<file path="src/rtl/flag_pkg.sv">
// rtl/flag_pkg.sv - shared flag word type and bit indices for the conditional-execution flag bus
// Flag word order {LT, GT, EQ, Z}; indices match the validator select codes.
package flag_pkg;

    typedef logic [3:0] flag_t;

    localparam int unsigned FLAG_Z  = 0;
    localparam int unsigned FLAG_EQ = 1;
    localparam int unsigned FLAG_GT = 2;
    localparam int unsigned FLAG_LT = 3;

endpackage

</file>
<file path="src/rtl/flag_unit_if.sv">
// rtl/flag_unit_if.sv - flag unit control/data bundle with driver and flag-unit modports
// master: ALU/control side driving operands and stack commands, reading flags/status.
// slave : flag unit receiving operands and commands, driving flags/status.
interface flag_unit_if #(
    parameter int DATA_WIDTH = 16
);
    import flag_pkg::*;

    logic                  update_en;
    logic [DATA_WIDTH-1:0] result;
    logic [DATA_WIDTH-1:0] operand_a;
    logic [DATA_WIDTH-1:0] operand_b;
    logic                  signed_cmp;
    logic                  flag_load_en;
    flag_t                 flag_load;
    logic                  push;
    logic                  pop;
    logic                  error_clr;
    logic                  zero_flag;
    logic                  equal_flag;
    logic                  greater_than_flag;
    logic                  less_than_flag;
    logic                  stack_empty;
    logic                  stack_full;
    logic                  stack_error;

    modport master (
        output update_en, result, operand_a, operand_b, signed_cmp,
               flag_load_en, flag_load, push, pop, error_clr,
        input  zero_flag, equal_flag, greater_than_flag, less_than_flag,
               stack_empty, stack_full, stack_error
    );

    modport slave (
        input  update_en, result, operand_a, operand_b, signed_cmp,
               flag_load_en, flag_load, push, pop, error_clr,
        output zero_flag, equal_flag, greater_than_flag, less_than_flag,
               stack_empty, stack_full, stack_error
    );

endinterface

</file>
<file path="src/rtl/flag_stack.sv">
// rtl/flag_stack.sv - LIFO of flag words for interrupt/call save and restore
// Ports: clk, rst_n (async active-low); push, pop, wr_data (flags to save), error_clr;
//        top_data (entry at top of stack), pop_ok (pop accepted this cycle),
//        full, empty (decoded from registered pointer), error (sticky).
module flag_stack
    import flag_pkg::*;
#(
    parameter int STACK_DEPTH = 4
) (
    input  logic  clk,
    input  logic  rst_n,
    input  logic  push,
    input  logic  pop,
    input  flag_t wr_data,
    input  logic  error_clr,
    output flag_t top_data,
    output logic  pop_ok,
    output logic  full,
    output logic  empty,
    output logic  error
);

    localparam int ADDR_W = $clog2(STACK_DEPTH);
    localparam int PTR_W  = ADDR_W + 1;
    localparam logic [PTR_W-1:0]  DEPTH_P  = PTR_W'(STACK_DEPTH);
    localparam logic [PTR_W-1:0]  PTR_ONE  = PTR_W'(1);
    localparam logic [ADDR_W-1:0] ADDR_ONE = ADDR_W'(1);

    flag_t            mem [STACK_DEPTH];
    logic [PTR_W-1:0] ptr;
    logic             push_ok;
    logic             err_event;

    assign full  = (ptr == DEPTH_P);
    assign empty = (ptr == '0);

    // A simultaneous push and pop is treated as an error, so neither is accepted.
    assign push_ok   = push && !pop && !full;
    assign pop_ok    = pop && !push && !empty;
    assign err_event = (push && pop) || (push && !pop && full) || (pop && !push && empty);

    // When empty this index wraps, but pop_ok is low so the value is never used.
    assign top_data = mem[ptr[ADDR_W-1:0] - ADDR_ONE];

    always_ff @(posedge clk or negedge rst_n) begin
        if (!rst_n) begin
            ptr <= '0;
        end else if (push_ok) begin
            ptr <= ptr + PTR_ONE;
        end else if (pop_ok) begin
            ptr <= ptr - PTR_ONE;
        end
    end

    // Storage has no reset: contents below the pointer are the only ones ever read.
    always_ff @(posedge clk) begin
        if (push_ok) begin
            mem[ptr[ADDR_W-1:0]] <= wr_data;
        end
    end

    // A new error in the same cycle as a clear keeps the flag set.
    always_ff @(posedge clk or negedge rst_n) begin
        if (!rst_n) begin
            error <= 1'b0;
        end else if (err_event) begin
            error <= 1'b1;
        end else if (error_clr) begin
            error <= 1'b0;
        end
    end

endmodule

</file>
<file path="src/rtl/flag_unit.sv">
// rtl/flag_unit.sv - flag producer: compare logic, architectural flag register, flag stack
// Ports: clk, rst_n (async active-low); bus (flag_unit_if.slave) carrying operands,
//        update/load/push/pop/error_clr commands and the registered flag/stack status.
module flag_unit
    import flag_pkg::*;
#(
    parameter int DATA_WIDTH  = 16,
    parameter int STACK_DEPTH = 4
) (
    input  logic           clk,
    input  logic           rst_n,
    flag_unit_if.slave     bus
);

    flag_t flags_q;
    flag_t flags_calc;
    flag_t flags_next;
    flag_t stack_top;
    logic  pop_ok;

    always_comb begin
        flags_calc          = '0;
        flags_calc[FLAG_Z]  = (bus.result == '0);
        flags_calc[FLAG_EQ] = (bus.operand_a == bus.operand_b);
        if (bus.signed_cmp) begin
            flags_calc[FLAG_GT] = ($signed(bus.operand_a) > $signed(bus.operand_b));
            flags_calc[FLAG_LT] = ($signed(bus.operand_a) < $signed(bus.operand_b));
        end else begin
            flags_calc[FLAG_GT] = (bus.operand_a > bus.operand_b);
            flags_calc[FLAG_LT] = (bus.operand_a < bus.operand_b);
        end
    end

    // Accepted pop restores saved flags and overrides load/update; a rejected pop
    // falls through as if it were not requested.
    always_comb begin
        flags_next = flags_q;
        if (pop_ok) begin
            flags_next = stack_top;
        end else if (bus.flag_load_en) begin
            flags_next = bus.flag_load;
        end else if (bus.update_en) begin
            flags_next = flags_calc;
        end
    end

    always_ff @(posedge clk or negedge rst_n) begin
        if (!rst_n) begin
            flags_q <= '0;
        end else begin
            flags_q <= flags_next;
        end
    end

    // The stack always saves the pre-edge register, so push with load/update
    // stores the old flags while the register takes the new ones.
    flag_stack #(
        .STACK_DEPTH (STACK_DEPTH)
    ) u_stack (
        .clk       (clk),
        .rst_n     (rst_n),
        .push      (bus.push),
        .pop       (bus.pop),
        .wr_data   (flags_q),
        .error_clr (bus.error_clr),
        .top_data  (stack_top),
        .pop_ok    (pop_ok),
        .full      (bus.stack_full),
        .empty     (bus.stack_empty),
        .error     (bus.stack_error)
    );

    assign bus.zero_flag         = flags_q[FLAG_Z];
    assign bus.equal_flag        = flags_q[FLAG_EQ];
    assign bus.greater_than_flag = flags_q[FLAG_GT];
    assign bus.less_than_flag    = flags_q[FLAG_LT];

endmodule

</file>
<file path="src/flat_wrapper.sv">
// flat-port wrapper written by rule: the top's interface ports become plain ports
module flag_unit_flat import flag_pkg::*;
#(
    parameter int DATA_WIDTH  = 16,
    parameter int STACK_DEPTH = 4
)
  (clk, rst_n, bus_update_en, bus_result, bus_operand_a, bus_operand_b, bus_signed_cmp, bus_flag_load_en, bus_flag_load, bus_push, bus_pop, bus_error_clr, bus_zero_flag, bus_equal_flag, bus_greater_than_flag, bus_less_than_flag, bus_stack_empty, bus_stack_full, bus_stack_error);
  flag_unit_if #(.DATA_WIDTH(DATA_WIDTH)) bus_i ();
  input  logic clk;
  input  logic rst_n;
  input wire logic [$bits(bus_i.update_en)-1:0] bus_update_en;
  input wire logic [$bits(bus_i.result)-1:0] bus_result;
  input wire logic [$bits(bus_i.operand_a)-1:0] bus_operand_a;
  input wire logic [$bits(bus_i.operand_b)-1:0] bus_operand_b;
  input wire logic [$bits(bus_i.signed_cmp)-1:0] bus_signed_cmp;
  input wire logic [$bits(bus_i.flag_load_en)-1:0] bus_flag_load_en;
  input wire logic [$bits(bus_i.flag_load)-1:0] bus_flag_load;
  input wire logic [$bits(bus_i.push)-1:0] bus_push;
  input wire logic [$bits(bus_i.pop)-1:0] bus_pop;
  input wire logic [$bits(bus_i.error_clr)-1:0] bus_error_clr;
  output wire logic [$bits(bus_i.zero_flag)-1:0] bus_zero_flag;
  output wire logic [$bits(bus_i.equal_flag)-1:0] bus_equal_flag;
  output wire logic [$bits(bus_i.greater_than_flag)-1:0] bus_greater_than_flag;
  output wire logic [$bits(bus_i.less_than_flag)-1:0] bus_less_than_flag;
  output wire logic [$bits(bus_i.stack_empty)-1:0] bus_stack_empty;
  output wire logic [$bits(bus_i.stack_full)-1:0] bus_stack_full;
  output wire logic [$bits(bus_i.stack_error)-1:0] bus_stack_error;
  assign bus_i.update_en = bus_update_en;
  assign bus_i.result = bus_result;
  assign bus_i.operand_a = bus_operand_a;
  assign bus_i.operand_b = bus_operand_b;
  assign bus_i.signed_cmp = bus_signed_cmp;
  assign bus_i.flag_load_en = bus_flag_load_en;
  assign bus_i.flag_load = bus_flag_load;
  assign bus_i.push = bus_push;
  assign bus_i.pop = bus_pop;
  assign bus_i.error_clr = bus_error_clr;
  assign bus_zero_flag = bus_i.zero_flag;
  assign bus_equal_flag = bus_i.equal_flag;
  assign bus_greater_than_flag = bus_i.greater_than_flag;
  assign bus_less_than_flag = bus_i.less_than_flag;
  assign bus_stack_empty = bus_i.stack_empty;
  assign bus_stack_full = bus_i.stack_full;
  assign bus_stack_error = bus_i.stack_error;
  flag_unit #(.DATA_WIDTH(DATA_WIDTH), .STACK_DEPTH(STACK_DEPTH)) u_core (.clk(clk), .rst_n(rst_n), .bus(bus_i));
endmodule
</file>
<file path="config.mk">
export PLATFORM = asap7
export DESIGN_NAME = flag_unit_flat
export DESIGN_NICKNAME = d
export VERILOG_FILES = /design/src/rtl/flag_pkg.sv /design/src/rtl/flag_unit_if.sv /design/src/rtl/flag_stack.sv /design/src/rtl/flag_unit.sv /design/src/flat_wrapper.sv
export SDC_FILE = /design/constraint.sdc
export NUM_CORES = 1
export LEC_CHECK = 0
export BUFFER_PORTS_ARGS = -buffer_cell BUFx2_ASAP7_75t_R
export CORE_MARGIN = 1
export CORE_UTILIZATION = 52
export CORNER = WC
export CTS_CLUSTER_SIZE = 12
export DETAILED_ROUTE_END_ITERATION = 8
export HOLD_SLACK_MARGIN = 12.0
export PLACE_DENSITY = 0.82
export SLEW_MARGIN = 40
export SYNTH_ARGS = -nofsm -noshare
export SYNTH_HDL_FRONTEND = slang
export SYNTH_SLANG_ARGS = --single-unit
export TNS_END_PERCENT = 30
</file>
<file path="constraint.sdc">
# times in ps, capacitances in fF
create_clock -name clk -period 470 [get_ports clk]
set_input_delay 47 -clock clk [delete_from_list [all_inputs] [get_ports clk]]
set_output_delay 47 -clock clk [all_outputs]
set_load 5 [all_outputs]
</file>
## Word level (Yosys, flattened, before mapping)

Memory sizes are Yosys's and may differ from the RTL's.
Index checks and enable logic that the tools add are counted.

- RAM bits: 16
- Memories kept: 1
- Memory bits (read-only): 0
- Register bits: 8
- Output and inout bits: 7
- Bits in latches: 0

- Shift operators: 0
- Reduce and logical (&&, ||, !) cells: 18
- Equality and inequality tests: 2
- Bitwise operators: 0
- Div/mod/pow operators: 0
- $add $sub $neg: 3
- Multiply operators: 0
- Multiplexer cells: 10
- Magnitude comparators: 4

Memory list:

| memory | words | width | read ports | clocked after memory_dff | write ports | RTL line | text |
|---|---|---|---|---|---|---|---|
| u_core.u_stack.mem | 4 | 4 | 1 | 0 | 1 | flag_stack.sv:29 | `flag_t mem [STACK_DEPTH];` |

Operators by type and width:

| kind | count |
|---|---|
| 16-bit greater-than comparator | 2 |
| 16-bit less-than comparator | 2 |
| 16-bit equality test | 1 |
| 16-bit logical NOT | 1 |
| 4-bit two-way mux | 3 |
| 1-bit logical AND | 7 |
| 3-bit two-way mux | 2 |
| 1-bit logical NOT | 4 |
| 1-bit two-way mux | 4 |
| 2-bit nonzero test | 2 |
| 3-bit by 1-bit adder with 3-bit output, second input constant | 1 |
| 3-bit equality test, second input constant | 1 |
| 3-bit logical NOT | 1 |
| 3-bit nonzero test | 1 |
| 3-bit by 1-bit subtractor with 3-bit output, second input constant | 1 |
| 1-bit logical OR | 2 |
| 2-bit two-way mux | 1 |
| 2-bit by 1-bit subtractor with 2-bit output, second input constant | 1 |

## Logic depth before layout (Yosys ltp)

Gate-level depths: netlist (run 1).

- Depth after elaboration: 6
- Gate-level depth with buffers: 8

## Modules after synthesis

A second synthesis (run 1) with hierarchy kept.

- Cell total of the unflattened synthesis: 222
- Area total of the unflattened synthesis: 26.827 um^2

Modules (own cells, without submodules):

| module | cells each | area an instance (um^2) | instances |
|---|---|---|---|
| flag_stack | 119 | 15.382 | 1 |
| flag_unit | 103 | 11.445 | 1 |

## Worst setup path before layout (run 1)

OpenSTA, ideal clock, no wires.

- Path type: input to register
- From: input bus_result[6]
- To: register u_core.flags_q[0]
- Data arrival time: 393.0 ps
- Slack: 43.0 ps
- Required time: 436.0 ps
- Cell stages on the path: 7
- Library setup time: 34.0 ps
- Buffers on the path: 0
- Cells stage by stage: OR4x1 OR5x1 OR4x1 OR4x1 OA211x2 AOI21x1 AO21x2

- Word-level cells in the longest chain between the ends: 4

RTL lines:

| element | RTL line | text |
|---|---|---|
| start: declaration | flat_wrapper.sv:12 | `input wire logic [$bits(bus_i.result)-1:0] bus_result;` |
| 16-bit logical NOT | flag_unit.sv:23 | `flags_calc[FLAG_Z] = (bus.result == '0);` |
| 4-bit two-way mux | flag_unit.sv:42 | `end else if (bus.update_en) begin` |
| 4-bit two-way mux | flag_unit.sv:40 | `end else if (bus.flag_load_en) begin` |
| 4-bit two-way mux | flag_unit.sv:38 | `if (pop_ok) begin` |
| end signal: assignment | flag_unit.sv:51 | `flags_q <= flags_next;` |
| end: declaration | flag_unit.sv:15 | `flag_t flags_q;` |

No other way between the ends. The select of a mux whose other input is x is not followed.
A chain may end at the register's enable or synchronous reset.

## Worst setup path after layout (run 1)

- From: register u_core.u_stack.ptr[1]
- To: register u_core.flags_q[3]

- Word-level cells in the longest chain between the ends: 4
- Elaborated cells between the ends (all ways): 7
- Classes of those cells: add/sub: 1; mux: 1; reduce/logical: 4; memory: 1

RTL lines:

| element | RTL line | text |
|---|---|---|
| start: declaration | flag_stack.sv:30 | `logic [PTR_W-1:0] ptr;` |
| start signal: assignment | flag_stack.sv:49 | `ptr <= ptr + PTR_ONE;` |
| start signal: assignment | flag_stack.sv:51 | `ptr <= ptr - PTR_ONE;` |
| branches (longest 4 deep; another with memory read 4 x 4 bit) | -- |  |

Several ways; the timed one is not identified.

==> impl_metrics.env, run 1 <==
export IMPL_drt_wl_total_um=522
export IMPL_core_rowCount=26
export IMPL_start_util_pct=53.0
export IMPL_p_leak_nw=336
export IMPL_p_total_mw=0.266
export IMPL_hold_path_cell_count=3
export IMPL_synthSimpleGateAreaFrac_pct=24.7
export IMPL_root_buffer="BUFx2"
export IMPL_skew_ps=9.61
export IMPL_ys_warn_count=1
export IMPL_min_period_over_period_pct=92.7
export IMPL_hold_start="bus_flag_load_en"
export IMPL_synth_xor_area_share_pct=7.32
export IMPL_numClockSinks=24
export IMPL_relSlewSlack_pct=53.3
export IMPL_fin_crit_ps=436
export IMPL_firstDrtPassIters=4
export IMPL_clkPwrFrac_pct=7.7
export IMPL_dp_cells=343
export IMPL_power_density_mw_per_mm2=7960
export IMPL_rrSetupSlack_ps=34
export IMPL_core_area_sq_um=49.7
export IMPL_p_int_mw=0.169
export IMPL_cts_made_buffers=3
export IMPL_nets=362
export IMPL_antenna_cells=0
export IMPL_cp_start_kind="register"
export IMPL_clockBufferDepth=2
export IMPL_cts_tree="built"
export IMPL_p_sw_mw=0.0960
export IMPL_ios=67
export IMPL_cp_end_kind="register"
export IMPL_setup_tns_ps=0
export IMPL_synth_fa_ha_area_share_pct=2.00
export IMPL_synth_cells=222
export IMPL_dpl_cell_area_sq_um=32.6
export IMPL_stdcell_area_sq_um=33.4
export IMPL_drv_cap=0
export IMPL_regToRegEndpoint="u_core.flags_q[3]"
export IMPL_rsz0062_at_grt="no"
export IMPL_drt_iter0_drc=23
export IMPL_holdWs_ps=15.7
export IMPL_max_freq_mhz=2290
export IMPL_track_usage_pct=7.98
export IMPL_swShare_pct=36.1
export IMPL_setup_viol=0
export IMPL_clk_pin_slew_ps=67
export IMPL_grt_max_degree=15
export IMPL_design_die_area_sq_um=83.0
export IMPL_timing_rr_start="u_core.u_stack.ptr[1]"
export IMPL_critPathLaunch="u_core.u_stack.ptr[1]"
export IMPL_fp_dieW_um=9.11
export IMPL_ir_worst_vdd_mv=2.04
export IMPL_worstMarginPinSlew_ps=149
export IMPL_pwr_share_comb_pct=54.2
export IMPL_synth_compound_area_share_pct=28.6
export IMPL_cts_max_level=1
export IMPL_setup_worst_path_class="register to register"
export IMPL_cts_resized=0
export IMPL_synthDistinctLibCells=34
export IMPL_wl_per_cell_um=1.48
export IMPL_place_gp_congestion=0.538
export IMPL_crit_required_ps=516
export IMPL_min_to="u_core.flags_q[3]"
export IMPL_clkLatencyLatePin_ps=75
export IMPL_ant_nets=0
export IMPL_arrival_ps=481
export IMPL_drcViolationCount=0
export IMPL_crit_fanout=13
export IMPL_p_seq_share_pct=38.2
export IMPL_hold_viol=0
export IMPL_area_delta_synth_final_pct=26.8
export IMPL_synth_avg_cell_area_sq_um=0.118
export IMPL_grt_pass1_wl_um=846
export IMPL_die_h_um=9.11
export IMPL_vias_per_cell=6.24
export IMPL_post_dp_hpwl_um=430
export IMPL_drive_gt1_share_pct=49.2
export IMPL_syn_area_sq_um=26.3
export IMPL_io_buffer_count=66
export IMPL_overflow=0
export IMPL_synth_comb_area_leader="compound AO/OA/AOI/OAI gates"
export IMPL_grt_pass1_vias=2099
export IMPL_yosysSeqAreaShare_pct=29.3
export IMPL_via_count=2204
export IMPL_final_cells=353
export IMPL_status="complete, no violations"
export IMPL_slew_violations=0
export IMPL_min_path_type="input port to register"
export IMPL_synth_seq_cells=24
export IMPL_rr_worst_depth=6
-- critical path: stages, from the launching register on --
cell	delay, ps
DFFASRHQNx1	160
INVx1	82
AO21x1	49
OR2x2	34
OA21x2	26
AO21x1	34
AOI21x1	19
-- power groups by stage --
stage                     Clock (mW)  Combinational (mW)  Sequential [mW]
after floorplan                    0               0.124           0.0978
after global placement             0               0.141            0.103
after detailed placement           0               0.142            0.103
after CTS                     0.0209               0.144            0.101
after global routing          0.0221               0.150            0.103
final                         0.0204               0.144            0.101
-- layer usage --
layer | global-route usage [%] | routed length, um | vias up
M7 | 0 | 0 | -
M6 | 0 | 0 | 0
M5 | 3.44 | 39 | 0
M4 | 2.67 | 60 | 48
M3 | 15.9 | 237 | 149
M2 | 16.8 | 183 | 1110
M1 | - | - | 897
-- per-stage QoR --
stage	worst slack, ps	util [%]
global route	20.4	67.2
global placement	13.6	65.7
finish	34.2	67.2
detailed placement	9.87	65.7
CTS	37.4	67.2
floorplan	43.0	-
-- sequential cells by signal, indices dropped and copies added (netlist names) --
register and count:
u_core.u_stack.error 1, u_core.u_stack.ptr 3, u_core.flags_q 4, u_core.u_stack.mem 16
-- worst max path at each step --
stage          slack (ps)  cells after the start                end
6_report               34                      6  u_core.flags_q[3]
5_1_grt                20                      6  u_core.flags_q[3]
2_1_floorplan          43                      7  u_core.flags_q[0]
3_5_place_dp           10                      8  u_core.flags_q[0]
3_3_place_gp           14                      8  u_core.flags_q[0]
4_1_cts                37                      6  u_core.flags_q[3]
-- cells in the mapped netlist --
master	number	area (sq um)
AND2x2	12	1.05
AND2x4	1	0.146
AND3x1	5	0.437
AND4x1	1	0.102
AO211x2	1	0.233
AO21x1	17	1.49
AO21x2	1	0.102
AO221x1	2	0.292
AO222x2	1	0.175
AO22x1	2	0.262
AOI211x1	3	0.525
AOI21x1	3	0.350
AOI22x1	1	0.146
BUFx2	6	0.437
BUFx3	1	0.0875
DFFASRHQNx1	8	3.03
DFFHQNx1	16	4.67
INVx1	36	1.57
MAJx2	4	0.525
NAND2x1	26	2.27
NAND3x1	1	0.160
NOR2x1	5	0.437
OA211x2	9	1.05
OA21x2	21	2.14
OAI21x1	4	0.467
OAI22x1	2	0.292
OR2x2	6	0.525
OR3x1	7	0.612
OR4x1	5	0.510
OR4x2	1	0.117
OR5x1	1	0.117
TIEHIx1	1	0.0437
XNOR2x2	6	0.962
XOR2x2	6	0.962
-- cell families (layout without fill, tap and decap cells) --
kind of cell               count (synthesis)  in the layout
AOI/OAI and AO/OA                         67             67
xor gates and xnor gates                  12             12
adders and majority gates                  4              4
buffers and inverters                     43            115
DFF                                       24             24
other                                      1              8
and+or+nand+nor                           71             71
-- placed cells by master (no fill, tap or decap), types with 2 or more instances in the layout --
| cell type | n |
|---|---|
| BUFx2 | 78 |
| INVx1 | 36 |
| NAND2x1 | 26 |
| OA21x2 | 21 |
| AO21x1 | 17 |
| DFFHQNx1 | 16 |
| AND2x2 | 12 |
| OA211x2 | 9 |
| DFFASRHQNx1 | 8 |
| TIEHIx1 | 8 |
| OR3x1 | 7 |
| OR2x2 | 6 |
| XOR2x2 | 6 |
| XNOR2x2 | 6 |
| AND3x1 | 5 |
| NOR2x1 | 5 |
| OR4x1 | 5 |
| MAJx2 | 4 |
| OAI21x1 | 4 |
| AOI211x1 | 3 |
| AOI21x1 | 3 |
| OAI22x1 | 2 |
| AO22x1 | 2 |
| AO221x1 | 2 |
-- area by class of cell --
cell class | instances | area [sq um]
Tap cell | 52 | 1.52
Inverter | 36 | 1.57
Multi-Input combinational cell | 154 | 16.5
Sequential cell | 24 | 7.70
Timing Repair Buffer | 75 | 5.47
Clock buffer | 3 | 0.219
Fill cell | 295 | 16.3
Tie cell | 8 | 0.350
Clock inverter | 1 | 0.0729
-- timing repair --
| action | in CTS | in global routing |
|---|---|---|
| endpoints found under the hold margin | 10 | 0 |
| hold buffers | 6 | 0 |
| setup buffers | 0 | 0 |
(Power assumes the default switching activity.)
==> run 2, diff against run 1 <==
Settings changed: CORE_MARGIN 1 to not set, CORE_UTILIZATION 52 to 56, PLACE_DENSITY 0.82 to 0.87.
Clock period 470 ps to 560 ps, I/O delays scaled along.
==> run 2 against run 1 <==
  * Register-to-register slack better by 130 ps
  * Critical path depth is 2 lower
  * Clock power is 15% lower
  * Hold slack better by 2.0 ps
  * Total power is 17% lower
  * Combinational power is 16% lower
  * Count of clock-buffer cells in the layout stayed put
  * Clock skew is 1.8 ps lower
  * Die area is 5.6% lower
  * Sequential cell count stayed put
  * Final cell count is 1.1% lower
  * First-iteration DRC count is 130% higher
==> impl_metrics.env, run 2 (synthesis results as in run 1) <==
export IMPL_status="complete, no violations"
export IMPL_max_freq_mhz=2470
export IMPL_top_layer_used="M5"
export IMPL_grt_pass1_wl_um=858
export IMPL_path_cells="BUFx2, AND2x2, AND2x2, BUFx2"
export IMPL_power_density_mw_per_mm2=6690
export IMPL_mostFrequentLayoutCell="BUFx2"
export IMPL_worstMarginPinSlew_ps=135
export IMPL_fillCellCount=238
export IMPL_cts_made_buffers=3
export IMPL_grt_max_degree=15
export IMPL_fp_dieW_um=8.85
export IMPL_track_usage_pct=8.38
export IMPL_wl_m3_um=236
export IMPL_setup_worst_path_class="register to primary output"
export IMPL_skew_ps=7.85
export IMPL_drv_cap=0
export IMPL_ios=67
export IMPL_ir_worst_vdd_mv=1.74
export IMPL_fin_crit_ps=404
export IMPL_clockBufferDepth=2
export IMPL_drt_m2_wl_um=190
export IMPL_nets=360
export IMPL_crit_required_ps=504
export IMPL_crit_buf_inv=2
export IMPL_place_gp_congestion=0.543
export IMPL_final_cell_mix="BUFx2, INVx1, NAND2x1"
export IMPL_min_period_over_period_pct=72.2
export IMPL_drcViolationCount=0
export IMPL_core_rowCount=25
export IMPL_io_buffer_count=66
export IMPL_dp_slack_ps=92.2
export IMPL_fin_ws_ps=156
export IMPL_start_util_pct=57.3
export IMPL_wl_per_cell_um=1.48
export IMPL_crit_slowest_cell="DFFASRHQNx1"
export IMPL_design_die_area_sq_um=78.4
export IMPL_drt_wl_total_um=518
export IMPL_p_leak_nw=334
export IMPL_cp_top_family="flip-flops"
export IMPL_vias_per_cell=6.22
export IMPL_drive_gt1_share_pct=48.8
export IMPL_hold_viol=0
export IMPL_post_dp_hpwl_um=436
export IMPL_clk_pin_slew_ps=65
export IMPL_cpPeakStageDelay_ps=106
export IMPL_slew_violations=0
export IMPL_numClockSinks=24
export IMPL_arrival_ps=348
export IMPL_area_delta_synth_final_pct=26.1
export IMPL_antenna_cells=0
export IMPL_clkLatencyLatePin_ps=75
export IMPL_setup_tns_ps=0
export IMPL_firstDrtPassIters=4
export IMPL_overflow=0
export IMPL_cts_tree="built"
export IMPL_relSlewSlack_pct=57.9
export IMPL_cp_start_kind="register"
export IMPL_rsz0062_at_grt="no"
export IMPL_cts_max_level=1
export IMPL_via_count=2170
export IMPL_min_path_type="input port to register"
export IMPL_ant_nets=0
export IMPL_drt_iter0_drc=53
export IMPL_wl_m4_um=54
export IMPL_core_area_sq_um=45.9
export IMPL_holdWs_ps=17.7
export IMPL_cp_end_kind="primary output"
export IMPL_setup_viol=0
export IMPL_grt_pass1_vias=2153
export IMPL_crit_fanout=8
export IMPL_die_h_um=8.85
export IMPL_fin_util_pct=72.2
export IMPL_root_buffer="BUFx2"
export IMPL_largest_register_ffs=16
[run 2: worst paths after layout]
path                                     startpoint  slack [ps]  cells after the start                  endpoint
setup / recovery              u_core.u_stack.ptr[0]         156                      4            bus_stack_full
hold / removal                              bus_pop          18                      2      u_core.u_stack.error
setup reg to reg              u_core.u_stack.ptr[1]         168                      6         u_core.flags_q[1]
hold reg to reg            u_core.u_stack.mem[0][1]          95                      2  u_core.u_stack.mem[0][1]
max in group asynchronous                     rst_n         495                      4         u_core.flags_q[2]
min in group asynchronous                     rst_n          35                      4     u_core.u_stack.ptr[0]
[run 2: layout make-up]
| class | count | area, sq um | share of cell area (%) |
|---|---|---|---|
| clock buffer | 3 | 0.219 | 0.660 |
| clock inverter | 1 | 0.0729 | 0.220 |
| inverter | 36 | 1.57 | 4.75 |
| multi-input combinational | 154 | 16.5 | 49.6 |
| sequential | 24 | 7.70 | 23.2 |
| tap | 50 | 1.46 | 4.40 |
| tie | 8 | 0.350 | 1.06 |
| timing repair buffer | 73 | 5.32 | 16.1 |
[run 2: per-stage QoR]
stage | power [mW] | instance area [sq um] | instances
final | 0.222 | 33.2 | 349
after global routing | 0.230 | 33.2 | 349
after floorplan | 0.186 | 26.6 | 229
after detailed placement | 0.205 | 32.5 | 340
after CTS | 0.222 | 33.0 | 347
after global placement | 0.204 | 32.5 | 340
[run 2: layer usage]
layer / track usage [%] / vias to the layer above
M1: - / 893
M7: 0 / -
M4: 2.98 / 39
M2: 17.2 / 1096
M3: 16.7 / 142
M6: 0 / 0
M5: 3.91 / 0
[run 2: timing repair]
action                     in CTS  in global routing
setup buffers                   0                  0
hold buffers                    3                  2
gates resized for setup         0                  0
hold endpoints to repair        9                  9
setup endpoints to repair       0                  0
[run 2: power breakdown]
group	internal [mW]	switching (mW)	leakage, nW
Sequential	0.0707	0.0121	71.5
Clock	0.00501	0.0123	3.89
Combinational	0.0651	0.0561	259
